<file path="src/rtl/cpu_step_disp_pkg.sv">
// ============================================================================
// cpu_step_disp_pkg : shared FSM encoding and seven-segment constants
// Rev 1.0 : initial release
// ============================================================================
`default_nettype none

package cpu_step_disp_pkg;

  typedef enum logic [1:0] {
    ST_IDLE  = 2'd0,
    ST_STEP  = 2'd1,
    ST_WAIT  = 2'd2,
    ST_LATCH = 2'd3
  } state_t;

  localparam logic [7:0] SEG_BLANK = 8'hFF;
  localparam int         DIG_W     = 3;
  localparam int         TMO_W     = 8;

  // Active-low g..a patterns for 0-9, A, b, C, d, E, F
  localparam logic [6:0] HEX_SEG [16] = '{
    7'h40, 7'h79, 7'h24, 7'h30, 7'h19, 7'h12, 7'h02, 7'h78,
    7'h00, 7'h10, 7'h08, 7'h03, 7'h46, 7'h21, 7'h06, 7'h0E
  };

endpackage

`default_nettype wire

</file>
<file path="src/rtl/cpu_step_disp_hex_to_seg7.sv">
// ============================================================================
// hex_to_seg7 : 4-bit nibble to active-low seven-segment pattern (g..a)
// Rev 1.0 : initial release
// ============================================================================
`default_nettype none

module hex_to_seg7
  import cpu_step_disp_pkg::*;
(
  input  logic [3:0] nib,
  output logic [6:0] seg
);

  assign seg = HEX_SEG[nib];

endmodule

`default_nettype wire

</file>
<file path="src/rtl/cpu_step_disp.sv">
// ============================================================================
// cpu_step_disp : single-step controller with 8-digit multiplexed debug display
// Optional: define STEP_CNT_EN to build the step counter shown on digits 7..6.
// Rev 1.0 : initial release
// ============================================================================
`default_nettype none

module cpu_step_disp
  import cpu_step_disp_pkg::*;
#(
  parameter int SCAN_DIV     = 50000,
  parameter int DONE_TIMEOUT = 255
) (
  input  logic        clk,
  input  logic        rst,
  input  logic        start,
  input  logic [2:0]  key_v,
  input  logic        cpu_done,
  input  logic [15:0] dbg_word,
  output logic        cpu_step,
  output logic [2:0]  dbg_sel,
  output logic        busy,
  output logic [7:0]  seg,
  output logic [7:0]  an
);

  localparam int               PRE_W    = $clog2(SCAN_DIV);
  localparam logic [TMO_W-1:0] TMO_LAST = TMO_W'(DONE_TIMEOUT - 1);
  localparam logic [PRE_W-1:0] PRE_LAST = PRE_W'(SCAN_DIV - 1);

  state_t             r_state;
  state_t             w_next;
  logic [TMO_W-1:0]   r_tmo;
  logic               r_err;
  logic [15:0]        r_word;
  logic               r_step;
  logic               r_busy;
  logic [2:0]         r_sel;
  logic               w_tmo_hit;

  assign w_tmo_hit = (r_state == ST_WAIT) && !cpu_done && (r_tmo == TMO_LAST);

  always_comb begin
    w_next = r_state;
    case (r_state)
      ST_IDLE:  if (start) w_next = ST_STEP;
      ST_STEP:  w_next = ST_WAIT;
      ST_WAIT:  if (cpu_done || w_tmo_hit) w_next = ST_LATCH;
      ST_LATCH: w_next = ST_IDLE;
      default:  w_next = ST_IDLE;
    endcase
  end

  // Step enable and busy are registered from the next state so they line up with it.
  always_ff @(posedge clk or posedge rst) begin
    if (rst) begin
      r_state <= ST_IDLE;
      r_step  <= 1'b0;
      r_busy  <= 1'b0;
      r_sel   <= '0;
      r_tmo   <= '0;
      r_err   <= 1'b0;
      r_word  <= '0;
    end else begin
      r_state <= w_next;
      r_step  <= (w_next == ST_STEP);
      r_busy  <= (w_next != ST_IDLE);
      r_sel   <= key_v;
      case (r_state)
        ST_IDLE: begin
          r_word <= dbg_word;
          if (start) r_err <= 1'b0;
        end
        ST_STEP: r_tmo <= '0;
        ST_WAIT: begin
          if (!cpu_done) r_tmo <= r_tmo + TMO_W'(1);
          if (w_tmo_hit) r_err <= 1'b1;
        end
        ST_LATCH: r_word <= dbg_word;
        default: ;
      endcase
    end
  end

  assign cpu_step = r_step;
  assign busy     = r_busy;
  assign dbg_sel  = r_sel;

`ifdef STEP_CNT_EN
  logic [7:0] r_cnt;

  always_ff @(posedge clk or posedge rst) begin
    if (rst)                     r_cnt <= '0;
    else if (r_state == ST_LATCH) r_cnt <= r_cnt + 8'd1;
  end
`endif

  // Display scan: segment data is computed for the digit about to be enabled.
  logic [PRE_W-1:0] r_pre;
  logic [DIG_W-1:0] r_dig;
  logic [DIG_W-1:0] w_dig_nxt;
  logic             w_wrap;
  logic [3:0]       w_nib;
  logic             w_blank;
  logic             w_dp_n;
  logic [6:0]       w_pat;
  logic [7:0]       w_seg_nxt;

  assign w_wrap    = (r_pre == PRE_LAST);
  assign w_dig_nxt = r_dig + DIG_W'(1);

  always_comb begin
    w_nib   = 4'h0;
    w_blank = 1'b0;
    w_dp_n  = 1'b1;
    case (w_dig_nxt)
      3'd0: begin
        w_nib  = r_word[3:0];
        w_dp_n = ~r_err;
      end
      3'd1: w_nib = r_word[7:4];
      3'd2: w_nib = r_word[11:8];
      3'd3: w_nib = r_word[15:12];
      3'd4: w_blank = 1'b1;
      3'd5: w_nib = {1'b0, r_sel};
`ifdef STEP_CNT_EN
      3'd6: w_nib = r_cnt[3:0];
      3'd7: w_nib = r_cnt[7:4];
`else
      3'd6: w_blank = 1'b1;
      3'd7: w_blank = 1'b1;
`endif
      default: w_blank = 1'b1;
    endcase
  end

  hex_to_seg7 u_hex_to_seg7 (
    .nib (w_nib),
    .seg (w_pat)
  );

  assign w_seg_nxt = w_blank ? SEG_BLANK : {w_dp_n, w_pat};

  always_ff @(posedge clk or posedge rst) begin
    if (rst) begin
      r_pre <= '0;
      r_dig <= '0;
      an    <= 8'hFF;
      seg   <= SEG_BLANK;
    end else if (w_wrap) begin
      r_pre <= '0;
      r_dig <= w_dig_nxt;
      an    <= ~(8'b1 << w_dig_nxt);
      seg   <= w_seg_nxt;
    end else begin
      r_pre <= r_pre + PRE_W'(1);
    end
  end

endmodule

`default_nettype wire

</file>
<file path="config.mk">
export PLATFORM = asap7
export DESIGN_NAME = cpu_step_disp
export DESIGN_NICKNAME = d
export VERILOG_FILES = /design/src/rtl/cpu_step_disp_pkg.sv /design/src/rtl/cpu_step_disp_hex_to_seg7.sv /design/src/rtl/cpu_step_disp.sv
export SDC_FILE = /design/constraint.sdc
export NUM_CORES = 1
export LEC_CHECK = 0
export BUFFER_PORTS_ARGS = -buffer_cell BUFx2_ASAP7_75t_R
export CAP_MARGIN = 20
export CORE_MARGIN = 2
export CORE_UTILIZATION = 40
export CORNER = TC
export DETAILED_ROUTE_END_ITERATION = 8
export PLACE_DENSITY = 0.62
export REMOVE_ABC_BUFFERS = 1
export SLEW_MARGIN = 20
export SYNTH_ARGS = -nofsm -noshare
export SYNTH_HDL_FRONTEND = slang
export SYNTH_HIERARCHICAL = 1
export SYNTH_MINIMUM_KEEP_SIZE = 0
export SYNTH_SLANG_ARGS = --single-unit
</file>
<file path="constraint.sdc">
# times in ps, capacitances in fF
create_clock -name clk -period 400 [get_ports clk]
set_clock_uncertainty 20 [all_clocks]
set_input_delay 80 -clock clk [delete_from_list [all_inputs] [get_ports clk]]
set_output_delay 80 -clock clk [all_outputs]
set_load 0.5 [all_outputs]
</file>
<file path="asap7_excerpts/config.mk">
# Some lines of asap7/config.mk
# The design's config.mk overrides what is set with ?=.
export DONT_USE_CELLS          = *x1p*_ASAP7* *xp*_ASAP7*
export DONT_USE_CELLS          += SDF* ICG*
export MIN_ROUTING_LAYER       ?= M2
export MIN_CLK_ROUTING_LAYER   ?= M4
export MAX_ROUTING_LAYER       ?= M7
</file>
<file path="asap7_excerpts/tech.lef">
# Some lines of asap7/lef/asap7_tech_1x_201209.lef
LAYER M2
  TYPE ROUTING ;
  DIRECTION HORIZONTAL ;
  WIDTH 0.018 ;
  PITCH 0.045 0.036 ;
END M2
LAYER M3
  TYPE ROUTING ;
  DIRECTION VERTICAL ;
  PITCH 0.036 ;
  WIDTH 0.018 ;
END M3
LAYER M4
  TYPE ROUTING ;
  DIRECTION HORIZONTAL ;
  PITCH 0.048 ;
  WIDTH 0.024 ;
END M4
LAYER M5
  TYPE ROUTING ;
  DIRECTION VERTICAL ;
  PITCH 0.048 ;
  WIDTH 0.024 ;
END M5
LAYER M6
  TYPE ROUTING ;
  DIRECTION HORIZONTAL ;
  PITCH 0.064 ;
  WIDTH 0.032 ;
END M6
LAYER M7
  TYPE ROUTING ;
  DIRECTION VERTICAL ;
  PITCH 0.064 ;
  WIDTH 0.032 ;
  TYPE ROUTING ;
  DIRECTION VERTICAL ;
END M7
# Some lines of asap7/lef/asap7sc7p5t_28_R_1x_220121a.lef
SITE asap7sc7p5t
  CLASS CORE ;
  SIZE 0.054 BY 0.270 ;
END asap7sc7p5t
</file>
<file path="asap7_excerpts/setRC.tcl">
# Some lines of asap7/setRC.tcl
# kohm/um and fF/um, for estimates until the routed wires are extracted.
set_layer_rc -layer M2 -resistance 4.62311E-02 -capacitance 1.84542E-01
set_layer_rc -layer M3 -resistance 3.63251E-02 -capacitance 1.53955E-01
set_layer_rc -layer M4 -resistance 2.03083E-02 -capacitance 1.89434E-01
set_layer_rc -layer M5 -resistance 1.93005E-02 -capacitance 1.71593E-01
set_layer_rc -layer M6 -resistance 1.18619E-02 -capacitance 1.76146E-01
set_layer_rc -layer M7 -resistance 1.25311E-02 -capacitance 1.47030E-01
set_wire_rc -signal -resistance 3.23151E-02 -capacitance 1.73323E-01
set_wire_rc -clock -resistance 5.13971E-02 -capacitance 1.44549E-01
</file>
<file path="asap7_excerpts/cells.lib">
/* An excerpt, not the whole library; the values are those that the flow read. It holds, for a
   selection of cell families, the type with the most total area after synthesis. Some cells of the
   worst setup path after layout are included. Delay tables are given for some arcs of that path,
   cut to the rows and columns near its slews and loads. Of an arc's conditions, only those that set
   its delay on the path are kept. Further tables are examples, with their first few index points
   only. All files have the units and conditions of the first. Other cells, attributes and tables
   are omitted. */
/* asap7/lib/NLDM/asap7sc7p5t_AO_RVT_TT_nldm_211120.lib.gz */
library (asap7sc7p5t_AO_RVT_TT_nldm_211120) {
  delay_model : table_lookup;
  capacitive_load_unit (1,ff);
  leakage_power_unit : "1pW";
  time_unit : "1ps";
  voltage_unit : "1V";
  nom_temperature : 25;
  nom_voltage : 0.7;
  operating_conditions (PVT_0P7V_25C) {
    process : 1;
    temperature : 25;
    voltage : 0.7;
  }
  lu_table_template (delay_template_7x7_x1) {
    variable_1 : input_net_transition;
    variable_2 : total_output_net_capacitance;
  }
  cell (AO32x1_ASAP7_75t_R) {
    area : 0.11664;
    pin (Y) {
      direction : output;
      function : "(A1 * A2 * A3) + (B1 * B2)";
      timing () {
        related_pin : "A3";
        timing_sense : positive_unate;
        timing_type : combinational;
        when : "(A1 * A2 * B1 * !B2)";
        cell_fall (delay_template_7x7_x1) {
          index_1 ("5, 10");
          index_2 ("0.72, 1.44, 2.88");
          values ( \
            "29.8476, 33.2984, 38.9763", \
            "31.2542, 34.6926, 40.4249" \
          );
        }
      }
    }
    pin (A1) {
      direction : input;
      capacitance : 0.502399;
    }
    pin (A2) {
      direction : input;
      capacitance : 0.416872;
    }
    pin (A3) {
      direction : input;
      capacitance : 0.465327;
    }
    pin (B1) {
      direction : input;
      capacitance : 0.443051;
    }
    pin (B2) {
      direction : input;
      capacitance : 0.401133;
    }
  }
}
/* asap7/lib/NLDM/asap7sc7p5t_INVBUF_RVT_TT_nldm_220122.lib.gz */
library (asap7sc7p5t_INVBUF_RVT_TT_nldm_211120) {
  lu_table_template (delay_template_7x7_x1) {
    variable_1 : input_net_transition;
    variable_2 : total_output_net_capacitance;
  }
  cell (INVx4_ASAP7_75t_R) {
    area : 0.08748;
    pin (Y) {
      direction : output;
      function : "!A";
      timing () {
        related_pin : "A";
        timing_sense : negative_unate;
        timing_type : combinational;
        cell_fall (delay_template_7x7_x1) {
          index_1 ("40, 80");
          index_2 ("2.88, 5.76");
          values ( \
            "12.6876, 17.405", \
            "16.5167, 23.0462" \
          );
        }
      }
    }
    pin (A) {
      direction : input;
      capacitance : 2.33645;
    }
  }
}
/* asap7/lib/NLDM/asap7sc7p5t_OA_RVT_TT_nldm_211120.lib.gz */
library (asap7sc7p5t_OA_RVT_TT_nldm_211120) {
  lu_table_template (delay_template_7x7_x1) {
    variable_1 : input_net_transition;
    variable_2 : total_output_net_capacitance;
  }
  cell (OA21x2_ASAP7_75t_R) {
    area : 0.10206;
    leakage_power () {
      value : 177.822;
    }
    pin (Y) {
      direction : output;
      function : "(A1 * B) + (A2 * B)";
      timing () {
        related_pin : "A1";
        timing_sense : positive_unate;
        timing_type : combinational;
        cell_fall (delay_template_7x7_x1) {
          index_1 ("5, 10");
          index_2 ("1.44, 2.88");
          values ( \
            "23.8591, 27.3456", \
            "25.1168, 28.5936" \
          );
        }
      }
    }
    pin (A1) {
      direction : input;
      capacitance : 0.554684;
    }
    pin (A2) {
      direction : input;
      capacitance : 0.584891;
    }
    pin (B) {
      direction : input;
      capacitance : 0.572654;
    }
  }
}
/* asap7/lib/NLDM/asap7sc7p5t_SEQ_RVT_TT_nldm_220123.lib */
library (asap7sc7p5t_SEQ_RVT_TT_nldm_220123) {
  lu_table_template (delay_template_7x7) {
    variable_1 : input_net_transition;
    variable_2 : total_output_net_capacitance;
  }
  power_lut_template (passive_power_template_7x1) {
    variable_1 : input_transition_time;
  }
  cell (DFFASRHQNx1_ASAP7_75t_R) {
    area : 0.37908;
    leakage_power () {
      value : 288.555;
    }
    pin (QN) {
      direction : output;
      function : "IQN";
      timing () {
        related_pin : "CLK";
        timing_sense : non_unate;
        timing_type : rising_edge;
        cell_fall (delay_template_7x7) {
          index_1 ("5, 10, 20");
          index_2 ("5.76, 11.52, 23.04");
          values ( \
            "80.6453, 102.26, 141.037", \
            "82.3745, 103.994, 142.767", \
            "85.7377, 107.359, 146.133" \
          );
        }
      }
    }
    pin (CLK) {
      direction : input;
      capacitance : 0.462899;
      internal_power () {
        when : "(!D * !RESETN * !SETN * !QN)";
        rise_power (passive_power_template_7x1) {
          index_1 ("5, 10, 20");
          values ( \
            "0.267014, 0.264108, 0.259228" \
          );
        }
      }
    }
    pin (D) {
      direction : input;
      capacitance : 0.561679;
    }
    pin (RESETN) {
      direction : input;
      capacitance : 0.73979;
    }
    pin (SETN) {
      direction : input;
      capacitance : 1.07945;
    }
    ff (IQN,IQNN) {
      clear : "!SETN";
      clocked_on : "CLK";
      next_state : "!D";
      preset : "!RESETN";
    }
  }
}
/* asap7/lib/NLDM/asap7sc7p5t_SIMPLE_RVT_TT_nldm_211120.lib.gz */
library (asap7sc7p5t_SIMPLE_RVT_TT_nldm_211120) {
  lu_table_template (delay_template_7x7_x1) {
    variable_1 : input_net_transition;
    variable_2 : total_output_net_capacitance;
  }
  cell (AND2x2_ASAP7_75t_R) {
    area : 0.08748;
    leakage_power () {
      value : 149.786;
    }
    pin (Y) {
      direction : output;
      function : "(A * B)";
    }
    pin (A) {
      direction : input;
      capacitance : 0.483326;
    }
    pin (B) {
      direction : input;
      capacitance : 0.526322;
    }
  }
  cell (AND2x4_ASAP7_75t_R) {
    area : 0.1458;
    pin (Y) {
      direction : output;
      function : "(A * B)";
      timing () {
        related_pin : "A";
        timing_sense : positive_unate;
        timing_type : combinational;
        cell_fall (delay_template_7x7_x1) {
          index_1 ("20, 40, 80");
          index_2 ("2.88, 5.76");
          values ( \
            "24.7494, 27.8549", \
            "31.4456, 34.5488", \
            "40.9609, 44.3947" \
          );
        }
      }
    }
    pin (A) {
      direction : input;
      capacitance : 1.02282;
    }
    pin (B) {
      direction : input;
      capacitance : 0.986417;
    }
  }
  cell (NAND2x1_ASAP7_75t_R) {
    area : 0.08748;
    leakage_power () {
      value : 91.2355;
    }
    pin (Y) {
      direction : output;
      function : "(!A) + (!B)";
    }
    pin (A) {
      direction : input;
      capacitance : 0.990183;
    }
    pin (B) {
      direction : input;
      capacitance : 0.990331;
    }
  }
  cell (OR3x1_ASAP7_75t_R) {
    area : 0.08748;
    leakage_power () {
      value : 98.7865;
    }
    pin (Y) {
      direction : output;
      function : "(A) + (B) + (C)";
      timing () {
        related_pin : "C";
        timing_sense : positive_unate;
        timing_type : combinational;
        cell_fall (delay_template_7x7_x1) {
          index_1 ("40, 80");
          index_2 ("0.72, 1.44");
          values ( \
            "34.8504, 38.4776", \
            "40.131, 43.9123" \
          );
        }
      }
    }
    pin (A) {
      direction : input;
      capacitance : 0.591509;
    }
    pin (B) {
      direction : input;
      capacitance : 0.553062;
    }
    pin (C) {
      direction : input;
      capacitance : 0.553348;
    }
  }
}
</file>
== The excerpt's cells in the synthesized netlist ==
{| class="wikitable"
|+ Cells by type
! library cell !! number !! area of all instances (um^2)
|-
| DFFASRHQNx1 || 67 || 25.398
|-
| NAND2x1 || 38 || 3.324
|-
| OA21x2 || 27 || 2.756
|-
| OR3x1 || 27 || 2.362
|-
| AND2x2 || 22 || 1.925
|-
| AND2x4 || 1 || 0.146
|-
| AO32x1 || 1 || 0.117
|-
| INVx4 || 1 || 0.087
|-
| types not in the excerpt (29) || 152 || 14.143
|-
| total || 336 || 50.257
|}

== Worst setup path after layout, arc by arc ==
Loads are pin plus wire capacitance. Wire resistance can move a delay away from a plain table lookup.

* Path type: register -> register
* Clock arrival at the launching flip-flop: 60.3 ps

{| class="wikitable"
|+ Arcs
! library cell !! timing arc !! edges !! wire delay to the input (ps) !! input transition (ps) !! output load (fF) !! arc delay (ps) !! output arrival (ps)
|-
| DFFASRHQNx1 || CLK to QN || rise to fall || 0.0 || 20.0 || 8.01 || 93.7 || 154.0
|-
| OR3x1 || C to Y || fall to fall || 1.2 || 74.1 || 0.77 || 39.6 || 194.8
|-
| OA21x2 || B to Y || fall to fall || 0.1 || 13.2 || 0.58 || 18.1 || 212.9
|-
| OA222x2 || C1 to Y || fall to fall || 0.0 || 8.8 || 0.66 || 30.5 || 243.5
|-
| INVx1 || A to Y || fall to rise || 0.0 || 10.9 || 7.04 || 33.7 || 277.2
|-
| INVx4 || A to Y || rise to fall || 0.9 || 67.2 || 4.60 || 18.6 || 296.7
|-
| AND2x4 || A to Y || fall to fall || 0.2 || 23.1 || 2.24 || 25.0 || 322.0
|-
| AO32x1 || A3 to Y || fall to fall || 0.1 || 10.0 || 0.75 || 31.3 || 353.4
|-
| AO21x2 || B to Y || fall to fall || 0.1 || 12.0 || 0.60 || 25.1 || 378.6
|-
| OA21x2 || A1 to Y || fall to fall || 0.0 || 8.5 || 0.64 || 22.8 || 401.4
|}

* Arrival time: 401.5 ps
* Data required time: 436.9 ps
* Path slack: 35.4 ps

==> impl_metrics.yaml <==
status:
  status: "finished clean"
logic_synthesis:
  synth_async_sr_flop_share: 1.00
  yosys.area.top_type: "DFFASRHQNx1"
  ys_top_cells_by_area: "DFFASRHQNx1 (51%), NAND2x1 (6.6%), OA21x2 (5.5%)"
  ys_ff_latch: 67
  synth_top_area_share: 0.505
  synthCells: 336
  synth.distinct_cells: 37
  synth_area_per_cell_sq_um: 0.150
  synth_top_flop_cell: "DFFASRHQNx1"
  synth_warnings: 33
  ys_seq_area_frac: 0.505
  syn_area_sq_um: 50.3
route:
  wl_per_cell_um: 1.61
  routed_wl_um: 863
  via_count: 3186
  drc_errors: 0
  drt_pass1_iterations: 3
  drtAntennaViolNets: 0
  routed_via_density: 5.96
  drtIter0Drc: 75
pwr:
  power-per-cell-area_nw_per_um2: 10900
  max-vdd-ir-drop_v: 0.00301
  leakagePower_nw: 43.3
sta:
  hold_viol_final: 0
  setup_viol: 0
  fin_tns_setup_ps: 0
  finalCritPeriodShare: 0.911
  grt_setup_unrepaired: "no"
  worst_pin_slew_ps: 165
  slew_headroom: 0.483
  timing.fmax_ghz: 2.74
  layout_min_cycle_time_ps: 365
  final_max_slew_viol_count: 0
clock_tree:
  h-tree-depth: 3
  clock-root-buffer: "BUFx4"
  cts-buffers-inserted: 9
  clk_pin_slew_ps: 21
  cts_tree: "built"
  clock_latency_ps: 61
  cts_sinks: 67
  clockBufferDepth: 2
grt:
  grt_pass1_wl_mm: 1.44
  grtUsageTotal: 0.0474
  grt_pass1_vias: 3022
  overflow: 0
  grt_max_degree: 49
place:
  portBuffers: 43
  place_area_sq_um: 57.8
  place_congestion: 0.510
  place_hpwl_um: 649
critical_path:
  cp.required_ps: 437
  worstPathArrival_ps: 401
  path_max_fanout: 11
  cp-start-kind: "flip-flop"
  reg2reg_slack_ps: 35
  crit_type: "flip-flop to flip-flop"
  critPathCaptureType: "flip-flop"
die:
  dieArea_sq_um: 231
  row_count: 40
  fp.coreArea_sq_um: 120
  dieWidth_um: 15.2
  initial_utilization: 0.418
  io_pins: 44
  die_height_um: 15.2
final_layout:
  antenna_cells: 0
  layout-drive-gt1-share: 0.341
  nets: 473
  fill_cells: 670
  area_growth_pct: 19.4
  final_cell_area_sq_um: 60.0
min_path:
  hold_path.class: "input port to flip-flop"
flow_run:
  drv_cap: 0
-- registers in the layout (all words and copies together), names as in the netlist --
register and cells:
r_state 2, r_dig 3, r_err 1, r_word 16, r_pre 16, an 8
busy 1, dbg_sel 3, cpu_step 1, r_tmo 8, seg 8
-- worst max-delay path, stage by stage, from the launching register on --
cell and delay (ps):
DFFASRHQNx1 94, OR3x1 40, OA21x2 18, OA222x2 31
INVx1 34, INVx4 19, AND2x4 25, AO32x1 31
AO21x2 25, OA21x2 23
-- layout by cell type (no fill, tap or decap), types with 11 or more instances in the layout --
cell type / count
AND3x1: 11
OAI21x1: 14
NAND2x1: 38
INVx1: 37
OR3x1: 27
AO21x1: 15
BUFx2: 48
TIEHIx1: 67
DFFASRHQNx1: 67
OA21x2: 27
AND2x2: 22
-- repair_timing --
action	CTS	global route
endpoints found under the hold margin	3	0
setup buffers	0	0
setup endpoints to repair	0	0
hold buffers	3	0
resized for setup	0	0
-- Yosys cell counts (all sizes together), types with 2 or more instances --
library cell,count
XNOR2,5
AOI21,2
OA211,5
OR3,27
OR2,5
OR5,2
NAND2,38
AO22,2
AND2,23
AND3,11
DFFASRHQN,67
OAI21,14
XOR2,9
NOR2,5
BUF,17
AO21,17
OA21,27
OR4,11
INV,40
-- stage by stage --
stage | hold WS [ps] | utilization | instances | worst slack [ps] | total power, mW
finish | 14.5 | 0.499 | 535 | 35.4 | 0.653
detailed placement | 37.1 | 0.481 | 516 | 37.1 | 0.503
CTS | 12.2 | 0.499 | 535 | 35.0 | 0.658
global route | 9.37 | 0.499 | 535 | 23.3 | 0.680
global placement | 36.6 | 0.481 | 516 | 42.2 | 0.499
floorplan | 34.0 | - | 385 | 4.89 | 0.467
-- power by group --
group / internal, mW / switching [mW]
sequential: 0.198 / 0.0308
combinational: 0.136 / 0.134
clock: 0.0887 / 0.0659
total: 0.422 / 0.231
-- metal layers --
metal  vias to the layer above  GRT usage  routed length [um]
M7                           -          0                   0
M6                           0          0                   0
M4                          30     0.0162                  62
M5                           0     0.0231                  35
M3                         116     0.0899                 415
M2                        1770      0.105                 349
M1                        1270          -                   -
-- cell families (layout without fill, tap and decap cells) --
kind of cell               count (synthesis)  after routing  share of synthesized area
xor gates and xnor gates                  14             14                     0.0450
DFF                                       67             67                      0.505
other                                      1             67                   0.000870
AOI/OAI and AO/OA                         73             73                      0.158
and+or+nand+nor                          123            123                      0.222
adders and majority gates                  1              1                    0.00261
buffers and inverters                     57            110                     0.0661
-- worst paths after layout --
| kind | from | end | cells after the start |
|---|---|---|---|
| max in group asynchronous | rst | an[2]$_DFFE_PP1P_ | 3 |
| min in group asynchronous | rst | r_pre[14]$_DFF_PP0_ | 3 |
| max | r_dig[2]$_DFFE_PP0P_ | seg[0]$_DFFE_PP1P_ | 9 |
| min | key_v[1] | dbg_sel[1]$_DFF_PP0_ | 2 |
| max reg2reg | r_dig[2]$_DFFE_PP0P_ | seg[0]$_DFFE_PP1P_ | 9 |
| min reg2reg | r_err$_DFFE_PP0P_ | r_err$_DFFE_PP0P_ | 1 |
-- cell type report --
type	count	area, sq um	share of cell area
tie	67	2.93	0.0488
clock buffer	16	1.97	0.0328
inverter	40	1.82	0.0304
sequential	67	25.4	0.423
tap	80	2.33	0.0389
timing repair buffer	54	4.05	0.0676
multi-input combinational	211	21.5	0.358
Note: power is estimated with default switching activity, not from simulation.
